## src/rtl/mux_scan_sequencer_if.sv

```systemverilog
// Signal bundle between the mux scan sequencer and the 32:1 mux it drives.
// The sequencer takes the slave view: it receives start/abort and the
// combined mux output, and drives select, bank enables, status and snapshot.
interface mux_scan_sequencer_if;
    logic        start;
    logic        abort;
    logic        y;
    logic [2:0]  s;
    logic [3:0]  en;
    logic        busy;
    logic        done;
    logic [31:0] q;

    modport master (
        output start,
        output abort,
        output y,
        input  s,
        input  en,
        input  busy,
        input  done,
        input  q
    );

    modport slave (
        input  start,
        input  abort,
        input  y,
        output s,
        output en,
        output busy,
        output done,
        output q
    );
endinterface

```

## src/rtl/mux_scan_sequencer.sv

```systemverilog
// Scan sequencer for a 32:1 mux built from four 8:1 banks with active-low
// enables. A start request walks channels 0..31, holding each channel's
// select and bank enable for SETTLE+1 cycles and sampling the mux output on
// the last of them. Completed scans land in q atomically with a done pulse.
// SETTLE must lie in 0..15; the settle counter is four bits wide.
module mux_scan_sequencer #(
    parameter int unsigned SETTLE = 1
) (
    input  logic                 i_clk,
    input  logic                 i_rst_n,
    mux_scan_sequencer_if.slave  bus
);

    localparam logic [3:0] SETTLE_CNT = 4'(SETTLE);
    localparam logic [3:0] EN_NONE    = 4'b1111;

    typedef enum logic {
        ST_IDLE,
        ST_SCAN
    } state_t;

    state_t      r_state;
    logic [4:0]  r_ch;
    logic [3:0]  r_cnt;
    logic [31:0] r_shadow;
    logic [31:0] r_q;
    logic [2:0]  r_s;
    logic [3:0]  r_en;
    logic        r_busy;
    logic        r_done;

    logic [4:0]  w_chNext;
    logic        w_settled;
    logic        w_lastCh;

    // Active-low one-hot enable for a bank: exactly one bit low.
    function automatic logic [3:0] bankEnable(input logic [1:0] bank);
        bankEnable = ~(4'b0001 << bank);
    endfunction

    assign w_chNext  = r_ch + 5'd1;
    assign w_settled = (r_cnt == SETTLE_CNT);
    assign w_lastCh  = (r_ch == 5'd31);

    // Scan FSM; select and enables are registered from the next channel so
    // the enable moves straight from one bank to the next with no overlap.
    always_ff @(posedge i_clk or negedge i_rst_n) begin
        if (!i_rst_n) begin
            r_state  <= ST_IDLE;
            r_ch     <= 5'd0;
            r_cnt    <= 4'd0;
            r_shadow <= 32'd0;
            r_q      <= 32'd0;
            r_s      <= 3'd0;
            r_en     <= EN_NONE;
            r_busy   <= 1'b0;
            r_done   <= 1'b0;
        end else begin
            r_done <= 1'b0;
            case (r_state)
                ST_IDLE: begin
                    if (bus.start && !bus.abort) begin
                        r_state <= ST_SCAN;
                        r_ch    <= 5'd0;
                        r_cnt   <= 4'd0;
                        r_s     <= 3'd0;
                        r_en    <= bankEnable(2'd0);
                        r_busy  <= 1'b1;
                    end
                end
                ST_SCAN: begin
                    if (bus.abort) begin
                        r_state <= ST_IDLE;
                        r_ch    <= 5'd0;
                        r_cnt   <= 4'd0;
                        r_s     <= 3'd0;
                        r_en    <= EN_NONE;
                        r_busy  <= 1'b0;
                    end else if (!w_settled) begin
                        r_cnt <= r_cnt + 4'd1;
                    end else begin
                        r_shadow[r_ch] <= bus.y;
                        r_cnt          <= 4'd0;
                        if (!w_lastCh) begin
                            r_ch <= w_chNext;
                            r_s  <= w_chNext[2:0];
                            r_en <= bankEnable(w_chNext[4:3]);
                        end else begin
                            r_q     <= {bus.y, r_shadow[30:0]};
                            r_done  <= 1'b1;
                            r_busy  <= 1'b0;
                            r_en    <= EN_NONE;
                            r_ch    <= 5'd0;
                            r_s     <= 3'd0;
                            r_state <= ST_IDLE;
                        end
                    end
                end
                default: begin
                    r_state <= ST_IDLE;
                end
            endcase
        end
    end

    assign bus.s    = r_s;
    assign bus.en   = r_en;
    assign bus.busy = r_busy;
    assign bus.done = r_done;
    assign bus.q    = r_q;

endmodule
```

## src/flat_wrapper.sv

```systemverilog
// flat-port wrapper written by rule: the top's interface ports become plain ports
module mux_scan_sequencer_flat 
#(
    parameter int unsigned SETTLE = 1
)
  (i_clk, i_rst_n, bus_start, bus_abort, bus_y, bus_s, bus_en, bus_busy, bus_done, bus_q);
  mux_scan_sequencer_if bus_i ();
  input  logic i_clk;
  input  logic i_rst_n;
  input wire logic [$bits(bus_i.start)-1:0] bus_start;
  input wire logic [$bits(bus_i.abort)-1:0] bus_abort;
  input wire logic [$bits(bus_i.y)-1:0] bus_y;
  output wire logic [$bits(bus_i.s)-1:0] bus_s;
  output wire logic [$bits(bus_i.en)-1:0] bus_en;
  output wire logic [$bits(bus_i.busy)-1:0] bus_busy;
  output wire logic [$bits(bus_i.done)-1:0] bus_done;
  output wire logic [$bits(bus_i.q)-1:0] bus_q;
  assign bus_i.start = bus_start;
  assign bus_i.abort = bus_abort;
  assign bus_i.y = bus_y;
  assign bus_s = bus_i.s;
  assign bus_en = bus_i.en;
  assign bus_busy = bus_i.busy;
  assign bus_done = bus_i.done;
  assign bus_q = bus_i.q;
  mux_scan_sequencer #(.SETTLE(SETTLE)) u_core (.i_clk(i_clk), .i_rst_n(i_rst_n), .bus(bus_i));
endmodule
```

## config.mk

```make
export PLATFORM = ihp-sg13g2
export DESIGN_NAME = mux_scan_sequencer_flat
export DESIGN_NICKNAME = d
export VERILOG_FILES = /design/src/rtl/mux_scan_sequencer_if.sv /design/src/rtl/mux_scan_sequencer.sv /design/src/flat_wrapper.sv
export SDC_FILE = /design/constraint.sdc
export NUM_CORES = 1
export LEC_CHECK = 0
export BUFFER_PORTS_ARGS = -buffer_cell sg13g2_buf_4
export CORE_ASPECT_RATIO = 1.5
export CORE_MARGIN = 24
export CORE_UTILIZATION = 54
export CTS_BUF_LIST = sg13g2_buf_4 sg13g2_buf_8
export DETAILED_ROUTE_END_ITERATION = 10
export PLACE_DENSITY_LB_ADDON = 0.2
export SKIP_CTS_REPAIR_TIMING = 1
export SLEW_MARGIN = 20
export SYNTH_ARGS = -nofsm -noshare
export SYNTH_HDL_FRONTEND = slang
export SYNTH_SLANG_ARGS = --single-unit
```

## constraint.sdc

```tcl
create_clock -name i_clk -period 2.3 [get_ports i_clk]
set_clock_uncertainty 0.1 [all_clocks]
set_input_delay 0.23 -clock i_clk [delete_from_list [all_inputs] [get_ports i_clk]]
set_output_delay 0.23 -clock i_clk [all_outputs]
set_load 0.03 [all_outputs]
```

---- Yosys cells after proc, flatten, opt, wreduce, memory -nomap -nowiden ----
Index checks and enable logic that the tools add are counted.
operators by class
  div/mod/pow operators ................... 0
  add/subtract/negate cells ............... 2
  magnitude comparators ................... 2
  $mul .................................... 0
  bitwise gates (word level) .............. 3
  reductions and logical operators ........ 7
  shift operators ......................... 1
  equality and inequality tests ........... 5
  mux-type cells .......................... 36
operators by type and width
  cell                 count
  $bwmux 32            1
  $mux 4               7
  $mux 5               4
  $pmux 4 s2           2
  $mux 1               13
  $mux 3               4
  $pmux 5 s2           1
  $lt 5x6->1 const B   1
  $ne 3x3->1 const B   2
  $pmux 3 s2           1
  $reduce_and 3->1     2
  $add 5x1->5 const B  1
  $demux 1 s5          1
  $eq 5x5->1 const B   1
  $ge 5x1->1 const B   1
  $add 4x1->4 const B  1
  $eq 4x1->1 const B   1
  $not 4->4            1
  $pmux 1 s2           2
  $reduce_and 4->1     1
  $shl 1x2->4 const A  1
  $logic_and 1x1->1    2
  $ne 2x1->1 const B   1
  $not 1->1            2
  other kinds (2)      2
storage, ports and cells
  output and inout bits ................... 41
  flip-flop bits (word level) ............. 83
  word-level logic and storage cells ...... 65
  memories kept ........................... 0
  memory bits (writable) .................. 0
  bits in latches ......................... 0
  input bits .............................. 5
  ROM bits ................................ 0

---- Longest topological paths before layout ----
Gate-level depths: netlist of the first run.
  depth in word-level cells ............... 7
  gate-level depth with buffers ........... 7
  gate-level depth less buffers ........... 4

---- Worst setup path before layout of the first run ----
OpenSTA, ideal clock, no wires.
  path type ............................... input to register
  start point ............................. input port bus_abort
  end point ............................... register u_core.r_q[0] (netlist: u_core.bus.q[0])
  setup slack ............................. 0.944 ns
  buffers on the path ..................... 2
  setup time .............................. 0.122 ns
  data arrival time ....................... 1.133 ns
  stages .................................. 6
  required time ........................... 2.078 ns
  path through ............................ nand2b_1 nor4_2 nor2b_2 buf_8 buf_16 mux2_1
on the way
  cells in the longest elaborated chain, start to end .. 2
RTL lines
  what                               line                      text
  start, declared                    flat_wrapper.sv:11        input wire logic [$bits(bus_i.abort)-1:0] bus_abort;
  $not 1->1 (no source line)         -
  $reduce_and 4->1 (no source line)  -
  end signal, assigned               mux_scan_sequencer.sv:89  r_q <= {bus.y, r_shadow[30:0]};
  end, declared                      mux_scan_sequencer.sv:26  logic [31:0] r_q;
No other way between the ends.
A chain may end at the register's enable or synchronous reset.

---- Worst setup path after layout of the first run ----
  start point ............................. register u_core.r_state
  end point ............................... register u_core.r_q[3] (netlist: u_core.bus.q[3])
on the way
  cells in the longest elaborated chain, start to end .. 1
RTL lines
  what                               line                      text
  start, declared                    mux_scan_sequencer.sv:22  state_t r_state;
  start signal, assigned             mux_scan_sequencer.sv:49  r_state <= ST_IDLE;
  start signal, assigned             mux_scan_sequencer.sv:63  r_state <= ST_SCAN;
  start signal, assigned             mux_scan_sequencer.sv:73  r_state <= ST_IDLE;
  $reduce_and 4->1 (no source line)  -
No other way between the ends.

==> metrics, run 1 <==
Storage cell area=0.003870 mm²; outcome=finished, violations left; P&R area growth vs syn=16.96%; Cell Pwr Density=~380 mW/mm²; Clk Latency, worst-skew pair=0.34 ns; routed vias/inst=between 6 and 7; Starting Density=56.15%; vias in the first global route=approximately 2,400; Total Wirelength=10.02 mm; Core Region=approximately 0.011 mm²; Worst Tran Pin Value=0.4094 ns; switching share of power=between 10% and 20%; GP Congestion=between 0.4 and 0.5; Fillers=between 500 and 600; DIE HEIGHT=between 150 and 200 µm; multi-input combinational cell area=0.002206 mm²; IO Port Bufs=45; Final ANT Viol Nets=0; routing usage on Metal3=a little under a tenth; Max Freq=about 570 MHz; critical path arrival=1.87 ns; Synth area leaders=dfrbpq_1 60%, mux2_1 18%, o21ai_1 2.3%, buf_16 2.1%, nor2b_1 2.0%; Gate Count Post-Synth=~280; Sink Count=79; Overall Global Routing Usage=under 10%; share of layout cells above drive strength 1=18.63%; Leak=301.0 nW; MaxCap Viol Count=0; Synth Area per Inst=22.64 µm²; row count=34; Final TNS setup=0 ns; Final Critical Period=approximately 1.8 ns; IO Pins=46; Seq/Total Area, Yosys=60.39%; Rel. slew slack=a little over four fifths; unique cell type count in the Yosys netlist=26; hpwl dp=7.725 mm; # DRC=0; WL/cell=27.45 µm; Metal4 usage in global routing=less than 1%; Max Slew Vio Count=0; TritonCTS clock tree=done; deepest clock path buffer count=2; dpl cell area=between 0.007 and 0.008 mm²; pre-CTS WS=between 0.4 and 0.5 ns; remaining global-route overflow=0; Max H-tree Level=4; NetSw=roughly 0.4 mW; Fin. Hold Viols=0; Startpoint Class=register; via count=around 2,300; final design utilization=65.68%; die area=~0.025 mm²; CP required=approximately 2.4 ns; final net count=roughly 370; Mapped Nets=~290; synthesis warning total=1; area of the mapped netlist=0.006408 mm²; crit end category=register; CTS Buf Count=17; TAP cells=0; Iter 0 DRT Violations=approximately 130; Peak VDD IR=between 3000 and 4000 µV; Most Crowded Layer GR=Metal2; WHS=approximately 0.027 ns; Pint=between 2 and 2.5 mW; RSZ-0062 raised after global routing=false; grt Metal2 use=between 10% and 20%; commonest non-fill, non-tap cell in the layout=dfrbpq_1; final number of setup-violating endpoints=0; worst setup margin=between 0.5 and 0.6 ns; failing checks=fanout limit; Synth top area share=60.39%; Clk pwr share=30.4%; leading area contributor after synthesis=dfrbpq_1; largest net degree at the start of global routing=17; Crit Reg-Reg Startpoint=u_core.r_state$_DFF_PN0_; crit-path max FO=8; Period Utilization, post-route=about 76%; Gate power share=3.2%; Hold Crit Class=in -> reg; Worst Setup SP=u_core.r_state$_DFF_PN0_; die width=roughly 140 µm; Clock transition at path regs=~0.030 ns; Detailed Routing Iterations Pass 1=4; antenna violations before repair=0; Worst Path Class, Setup=reg -> reg; diode count=0; pins over their fanout limit=1; most frequent cells in the layout=79 x dfrbpq_1, 64 x mux2_1, 46 x buf_4; Seq cells post-synth=~80; first-pass GRT wire length=16.23 mm; post-route cell area=0.007495 mm²; clock root buffer=buf_4; part of the power in registers=between 60% and 70%; hold_sp=bus_abort
per-stage QoR:
stage	power, mW	std cells
final	2.844	365
after global routing	2.928	365
after CTS	2.860	362
after detailed placement	1.997	344
after global placement	1.995	344
after floorplan	1.954	283
final timing paths:
check                                             endpoint  slack [ns]  cells past startpoint
hold reg to reg               u_core.bus.en[0]$_DFFE_PN1P_        0.20                      2
max in group asynchronous  u_core.r_shadow[22]$_DFFE_PN0P_        1.16                      5
min in group asynchronous      u_core.r_cnt[0]$_DFFE_PN0P_        0.37                      2
setup / recovery               u_core.bus.q[3]$_DFFE_PN0P_        0.54                      6
hold / removal                    u_core.r_state$_DFF_PN0_        0.03                      4
setup reg to reg               u_core.bus.q[3]$_DFFE_PN0P_        0.54                      6
metal layers:
layer | share of wire [%] | routed length (µm)
Metal2 | 55 | 5539
Metal3 | 42 | 4201
Metal4 | 2.8 | 276
Metal5 | 0 | 0
flip-flops by register name (all words and copies together) (netlist names):
name and count:
u_core.r_ch 3, u_core.r_state 1, u_core.r_cnt 4, u_core.r_shadow 31, u_core.bus.busy 1, u_core.bus.done 1, u_core.bus.q 32, u_core.bus.en 4
u_core.bus.s 2
cells by family after synthesis:
group                  Yosys count  share of synthesized area (%)
XOR/XNOR                         3                         0.6795
AO/OA/AOI/OAI                   27                          3.992
AND/OR/NAND/NOR                 81                          11.33
flip-flops                      79                          60.39
buffers and inverters           28                          5.181
multiplexers                    65                          18.43
synthesized netlist by cell type:
library cell and number:
a21oi_1 8, and2_1 3, mux2_1 64, buf_1 13, nor2b_1 14, nor4_1 2, nand3_1 10, xor2_1 2
nand4_1 7, buf_8 2, mux2_2 1, a21o_1 3, nand2b_1 2, inv_1 10, dfrbpq_1 79, buf_16 3
xnor2_1 1, and3_1 1, nor3_2 1, nor3_1 7, nor2_1 17, o21ai_1 16, nand2_1 12, nor2b_2 1
or2_1 3, nor4_2 1
final cells by class:
class,instances,area share (%)
Inverter,10,0.7262
Clock buffer,17,5.229
Clock inverter,1,0.07262
Multi-Input combinational cell,176,29.44
Timing Repair Buffer,82,12.90
Sequential cell,79,51.63
worst max-delay path, stage by stage, from the launching register on:
cell      delay, ns
dfrbpq_1       0.24
nand2b_1       0.24
nor4_2         0.27
nor2b_2        0.30
buf_8          0.15
buf_2          0.15
mux2_1         0.18
power by group through the flow:
stage | registers, mW | clock network, mW | logic, mW
floorplan | 1.91 | 0 | 0.0430
global placement | 1.91 | 0 | 0.0858
detailed placement | 1.91 | 0 | 0.0876
CTS | 1.89 | 0.881 | 0.0882
global route | 1.89 | 0.938 | 0.100
finish | 1.89 | 0.863 | 0.0900
No activity file was read; power rests on OpenSTA's default activity.
==> run 2: changes to the inputs <==
- CORE_UTILIZATION: 54 -> 53
- clock period: 2.3 -> 1.45 ns (I/O delays scaled with it)
==> run 2 against run 1 <==
- the flow still finishes with violations (fanout limit)
- combinational power increased by 70%
- wire length increased by 2.8%
- register-to-register slack got worse by 0.46 ns
- worst hold slack gained 0.17 ns
- critical path depth unchanged
- sequential power up 59%
- worst setup slack lost 0.46 ns
- die area is 1.3% higher
- cell count up 4.4%
- utilization grew 0.68 points
- via count increased by 3.0%
- global-route usage up 0.098 points
- critical endpoint is now u_core.r_shadow[6]$_DFFE_PN0P_
==> metrics, run 2 (same netlist as run 1, synthesis figures left out) <==
outcome=finished, violations left; failing checks=fanout limit; crit end category=register; Reg2Reg Depth=6; Overall Global Routing Usage=approximately 6.0%; reg2reg end=u_core.r_shadow[6]$_DFFE_PN0P_; Fin. Hold Viols=0; row count=34; # DRC=0; CP max stage delay=~0.24 ns; deepest clock path buffer count=2; diode count=0; NetSw=around 0.64 mW; final net count=approximately 390; crit path cell chain=nor2b_1 > nand4_1 > buf_2 > buf_1 > nor2_1 > mux2_1; P&R area growth vs syn=19.45%; commonest non-fill, non-tap cell in the layout=dfrbpq_1; first-pass GRT wire length=around 16 mm; Final Non-Filler Cells=around 380; Peak VDD IR=roughly 3600 µV; part of the power in registers=between 60% and 70%; vias in the first global route=~2,400; Gate power share=under 10%; via count=~2,400; critical path's slowest cell=dfrbpq_1; hpwl dp=a little over 8 mm; Max H-tree Level=4; antenna violations before repair=0; Period Utilization, post-route=94.15%; clock root buffer=buf_4; Final ANT Viol Nets=0; Iter 0 DRT Violations=129; Rel. slew slack=87.93%; die area=about 0.025 mm²; Final Critical Period=between 1 and 1.5 ns; critical path arrival=roughly 1.5 ns; DIE HEIGHT=approximately 180 µm; switching share of power=between 10% and 20%; crit-path max FO=7; cell count after placement=~360; TAP cells=0; Clk pwr share=a little under a third; Crit Reg-Reg Startpoint=u_core.r_cnt[0]$_DFFE_PN0P_; Cell Pwr Density=590.1 mW/mm²; MaxCap Viol Count=0; routed vias/inst=slightly above 6; CTS Buf Count=17; IO Port Bufs=45; hold_sp=u_core.bus.en[0]$_DFFE_PN1P_; Worst R2R Setup Slack=approximately 0.085 ns; final number of setup-violating endpoints=0; IO Pins=between 40 and 50; share of layout cells above drive strength 1=19.95%; most frequent cells in the layout=79 x dfrbpq_1, 64 x mux2_1, 48 x buf_4; Hold Crit Class=reg -> reg; pins over their fanout limit=1; die width=137.8 µm; Detailed Routing Iterations Pass 1=4; remaining global-route overflow=0; WHS=~0.20 ns; Startpoint Class=register; Pint=around 3.9 mW; Worst Tran Pin Value=~0.3 ns; largest net degree at the start of global routing=17; GP Congestion=~0.49; Clock transition at path regs=about 0.03 ns; Max Freq=between 700 and 800 MHz; Starting Density=between 50 and 60%; WHS Path Cells=2; Leak=about 300 nW; TritonCTS clock tree=done; Max Slew Vio Count=0; final design utilization=between 60% and 70%; Total Wirelength=~10 mm; CP required=about 1.6 ns; Core Region=roughly 0.012 mm²; Worst Hold Path EP=u_core.bus.en[0]$_DFFE_PN1P_; max reg flops=32; Sink Count=79; Worst Path Class, Setup=reg -> reg; Clk Latency, worst-skew pair=around 0.33 ns; WL/cell=~27 µm
-- run 2: changes by cell type in the layout (fill, tap and decap cells not counted) --
cell | before | now
buf_1 | 32 | 38
buf_4 | 46 | 48
buf_2 | 1 | 7
dlygate4sd3_1 | 3 | 5
-- run 2: power by group through the flow --
| stage | registers [mW] | logic, mW | clock network, mW |
|---|---|---|---|
| finish | 3.00 | 0.153 | 1.36 |
| global route | 3.00 | 0.170 | 1.47 |
| CTS | 3.00 | 0.146 | 1.40 |
| detailed placement | 3.03 | 0.145 | 0 |
| global placement | 3.03 | 0.143 | 0 |
| floorplan | 3.03 | 0.0681 | 0 |
-- run 2: area by class of cell --
type,instances,area (µm²)
Sequential cell,79,3870
Clock inverter,1,5.443
Fill cell,531,3881
Clock buffer,17,391.9
Timing Repair Buffer,98,1127
Multi-Input combinational cell,176,2206
Inverter,10,54.43
-- run 2: through the flow --
step	cell area (µm²)	power (mW)	setup TNS, ns	worst slack (ns)
6_report	7655	4.517	0	0.08488
3_5_place_dp	7156	3.175	0	0.1056
2_1_floorplan	6408	3.100	0	0.1060
5_1_grt	7655	4.643	-0.001110	-0.001110
4_1_cts	7553	4.541	0	0.08481
3_3_place_gp	7156	3.172	0	0.1243
-- run 2: worst max-delay path, delay by kind of cell, from the launching register on --
| kind | cells | cell delay, ns |
|---|---|---|
| and+or+nand+nor | 3 | 0.47 |
| muxes | 1 | 0.18 |
| DFF | 1 | 0.24 |
| buffers and inverters | 2 | 0.26 |
-- run 2: worst max path at each step --
stage | startpoint | to | slack (ns) | cells after the start
5_1_grt | u_core.r_cnt[0]$_DFFE_PN0P_ | u_core.bus.q[0]$_DFFE_PN0P_ | -0.001 | 6
3_3_place_gp | u_core.r_cnt[0]$_DFFE_PN0P_ | u_core.r_shadow[25]$_DFFE_PN0P_ | 0.12 | 5
3_5_place_dp | u_core.r_cnt[0]$_DFFE_PN0P_ | u_core.r_shadow[25]$_DFFE_PN0P_ | 0.11 | 5
4_1_cts | u_core.r_cnt[0]$_DFFE_PN0P_ | u_core.bus.q[0]$_DFFE_PN0P_ | 0.08 | 6
2_1_floorplan | u_core.r_state$_DFF_PN0_ | u_core.bus.q[0]$_DFFE_PN0P_ | 0.11 | 6
6_report | u_core.r_cnt[0]$_DFFE_PN0P_ | u_core.r_shadow[6]$_DFFE_PN0P_ | 0.08 | 6
-- run 2: metal layers --
metal	global-route usage, %	vias to the layer above	routed length [µm]
Metal3	8.534	43	4241
Metal5	0	-	0
Metal1	-	1251	-
Metal4	0	0	192
Metal2	16.32	1068	5860
==> run 3: changes to the inputs <==
- CORE_UTILIZATION: 53 -> 45
==> run 3 against run 2 <==
- the run still ends with fanout limit unresolved
- sequential power hardly changed
- sequential share of layout area up 0.17 points
- non-clock buffer count decreased by 2
- worst hold slack worse by 0.18 ns
- clock power hardly changed
- register-to-register slack better by 0.05 ns
- total power shrank 0.16%
- largest power group unchanged
==> metrics, run 3 (same netlist as run 1, synthesis figures left out) <==
post-route cell area=around 0.0076 mm²; CP required=approximately 1.5 ns; TritonCTS clock tree=done; critical path's slowest cell=dfrbpq_1; deepest clock path buffer count=2; hpwl dp=roughly 8 mm; most frequent cells in the layout=79 x dfrbpq_1, 64 x mux2_1, 45 x buf_4; final number of setup-violating endpoints=0; dpl cell area=0.007203 mm²; Rel. slew slack=88.07%; Iter 0 DRT Violations=between 90 and 100; Sink Count=around 80; Fillers=749; Final ANT Viol Nets=0; Total Wirelength=10.02 mm; routed vias/inst=roughly 6.0; die width=145.4 µm; Max H-tree Level=4; Core Region=0.01393 mm²; CP max stage delay=roughly 0.21 ns; CP most frequent cell=buf_1; multi-input combinational cell area=around 0.0022 mm²; Clk Latency, worst-skew pair=roughly 0.22 ns; max reg flops=32; Worst Path Class, Setup=reg -> reg; Period Utilization, post-route=91.00%; remaining global-route overflow=0; Final Critical Period=~1.3 ns; final net count=a little under 400; Starting Density=a little under half; pins over their fanout limit=1; TAP cells=0; Worst Path Buf+Inv=2; vias in the first global route=2,392; Clock transition at path regs=0.03 ns; Storage cell area=0.003870 mm²; Hold Crit Class=in -> reg; # DRC=0; GP Congestion=between 0.4 and 0.5; clock root buffer=buf_8; largest net degree at the start of global routing=17; die area=roughly 0.028 mm²; share of layout cells above drive strength 1=approximately a fifth; Leak=approximately 440 nW; crit path cell chain=nand2b_1 > buf_1 > nor3_2 > buf_1 > nand3_1 > mux2_1; via count=2,256; Cell Pwr Density=about 590 mW/mm²; Worst Tran Pin Value=about 0.3 ns; Top delay family on crit path=simple AND/OR/NAND/NOR gates; antenna violations before repair=0; first-pass GRT wire length=approximately 16 mm; Overall Global Routing Usage=5.217%; IO Port Bufs=45; critical path arrival=roughly 1.3 ns; DIE HEIGHT=194.2 µm; IO Pins=46; commonest non-fill, non-tap cell in the layout=dfrbpq_1; Detailed Routing Iterations Pass 1=4; row count=38; Peak VDD IR=roughly 5800 µV; crit-path max FO=6; Final TNS setup=0 ns; diode count=0; RSZ-0062 raised after global routing=false; CTS Buf Count=17; Startpoint Class=register; Max Slew Vio Count=0; failing checks=fanout limit; crit end category=register; Fin. Hold Viols=0; P&R area growth vs syn=19.05%; outcome=finished, violations left; MaxCap Viol Count=0; Max Freq=~760 MHz; WL/cell=about 26 µm
## run 3: cell types whose count changed in the layout (fill, tap and decap cells not counted)
cell / previous run / this run
buf_1: 38 / 41
buf_8: 17 / 20
buf_4: 48 / 45
buf_2: 7 / 6
dlygate4sd3_1: 5 / 1
## run 3: report_power, final
| part | internal (mW) | switching, mW |
|---|---|---|
| combinational | 0.0571 | 0.0929 |
| sequential | 2.99 | 0.0127 |
| clock | 0.853 | 0.505 |
| total | 3.90 | 0.611 |
## run 3: worst register-to-register path, delay by kind of cell (launching register included)
family | cells | stage delay [ns]
AND/OR/NAND/NOR | 3 | 0.45
buffers and inverters | 2 | 0.28
flip-flops | 1 | 0.21
multiplexers | 1 | 0.17
## run 3: metal layers
| metal | up-vias | track usage [%] | routed length, µm |
|---|---|---|---|
| Metal1 | 1234 | - | - |
| Metal2 | 979 | 13.93 | 5485 |
| Metal3 | 43 | 7.766 | 4158 |
| Metal4 | 0 | 0 | 380 |
| Metal5 | - | 0 | 0 |
## run 3: path summary, 6_finish.rpt
| kind | endpoint | slack, ns | cells past startpoint | startpoint |
|---|---|---|---|---|
| worst max-delay path | u_core.r_shadow[11]$_DFFE_PN0P_ | 0.13 | 6 | u_core.r_cnt[1]$_DFFE_PN0P_ |
| worst min-delay path | u_core.r_state$_DFF_PN0_ | 0.02 | 3 | bus_start |
| worst max register to register | u_core.r_shadow[11]$_DFFE_PN0P_ | 0.13 | 6 | u_core.r_cnt[1]$_DFFE_PN0P_ |
| worst min register to register | u_core.bus.en[2]$_DFFE_PN1P_ | 0.20 | 2 | u_core.bus.en[2]$_DFFE_PN1P_ |
| max in group asynchronous | u_core.bus.q[10]$_DFFE_PN0P_ | 0.41 | 4 | i_rst_n |
| min in group asynchronous | u_core.bus.en[3]$_DFFE_PN1P_ | 0.39 | 2 | i_rst_n |
## run 3: cell type report
cell class / count / area share (%)
sequential: 79 / 50.73
multi-input combinational: 176 / 28.92
timing repair buffer: 96 / 14.32
clock buffer: 17 / 5.256
inverter: 10 / 0.7134
clock inverter: 1 / 0.07134
## run 3: per-stage QoR
| step | hold slack [ns] | power [mW] | setup slack, ns | util, % | cells |
|---|---|---|---|---|---|
| finish | 0.01790 | 4.510 | 0.1305 | 54.78 | 379 |
| global route | 0.007489 | 4.657 | 0.009090 | 54.78 | 379 |
| CTS | -0.005814 | 4.549 | 0.04520 | 54.64 | 378 |
| detailed placement | 0.1919 | 3.179 | 0.04945 | 51.72 | 360 |
| global placement | 0.1890 | 3.177 | 0.07818 | 51.72 | 360 |
| floorplan | 0.1420 | 3.100 | 0.1060 | - | 283 |
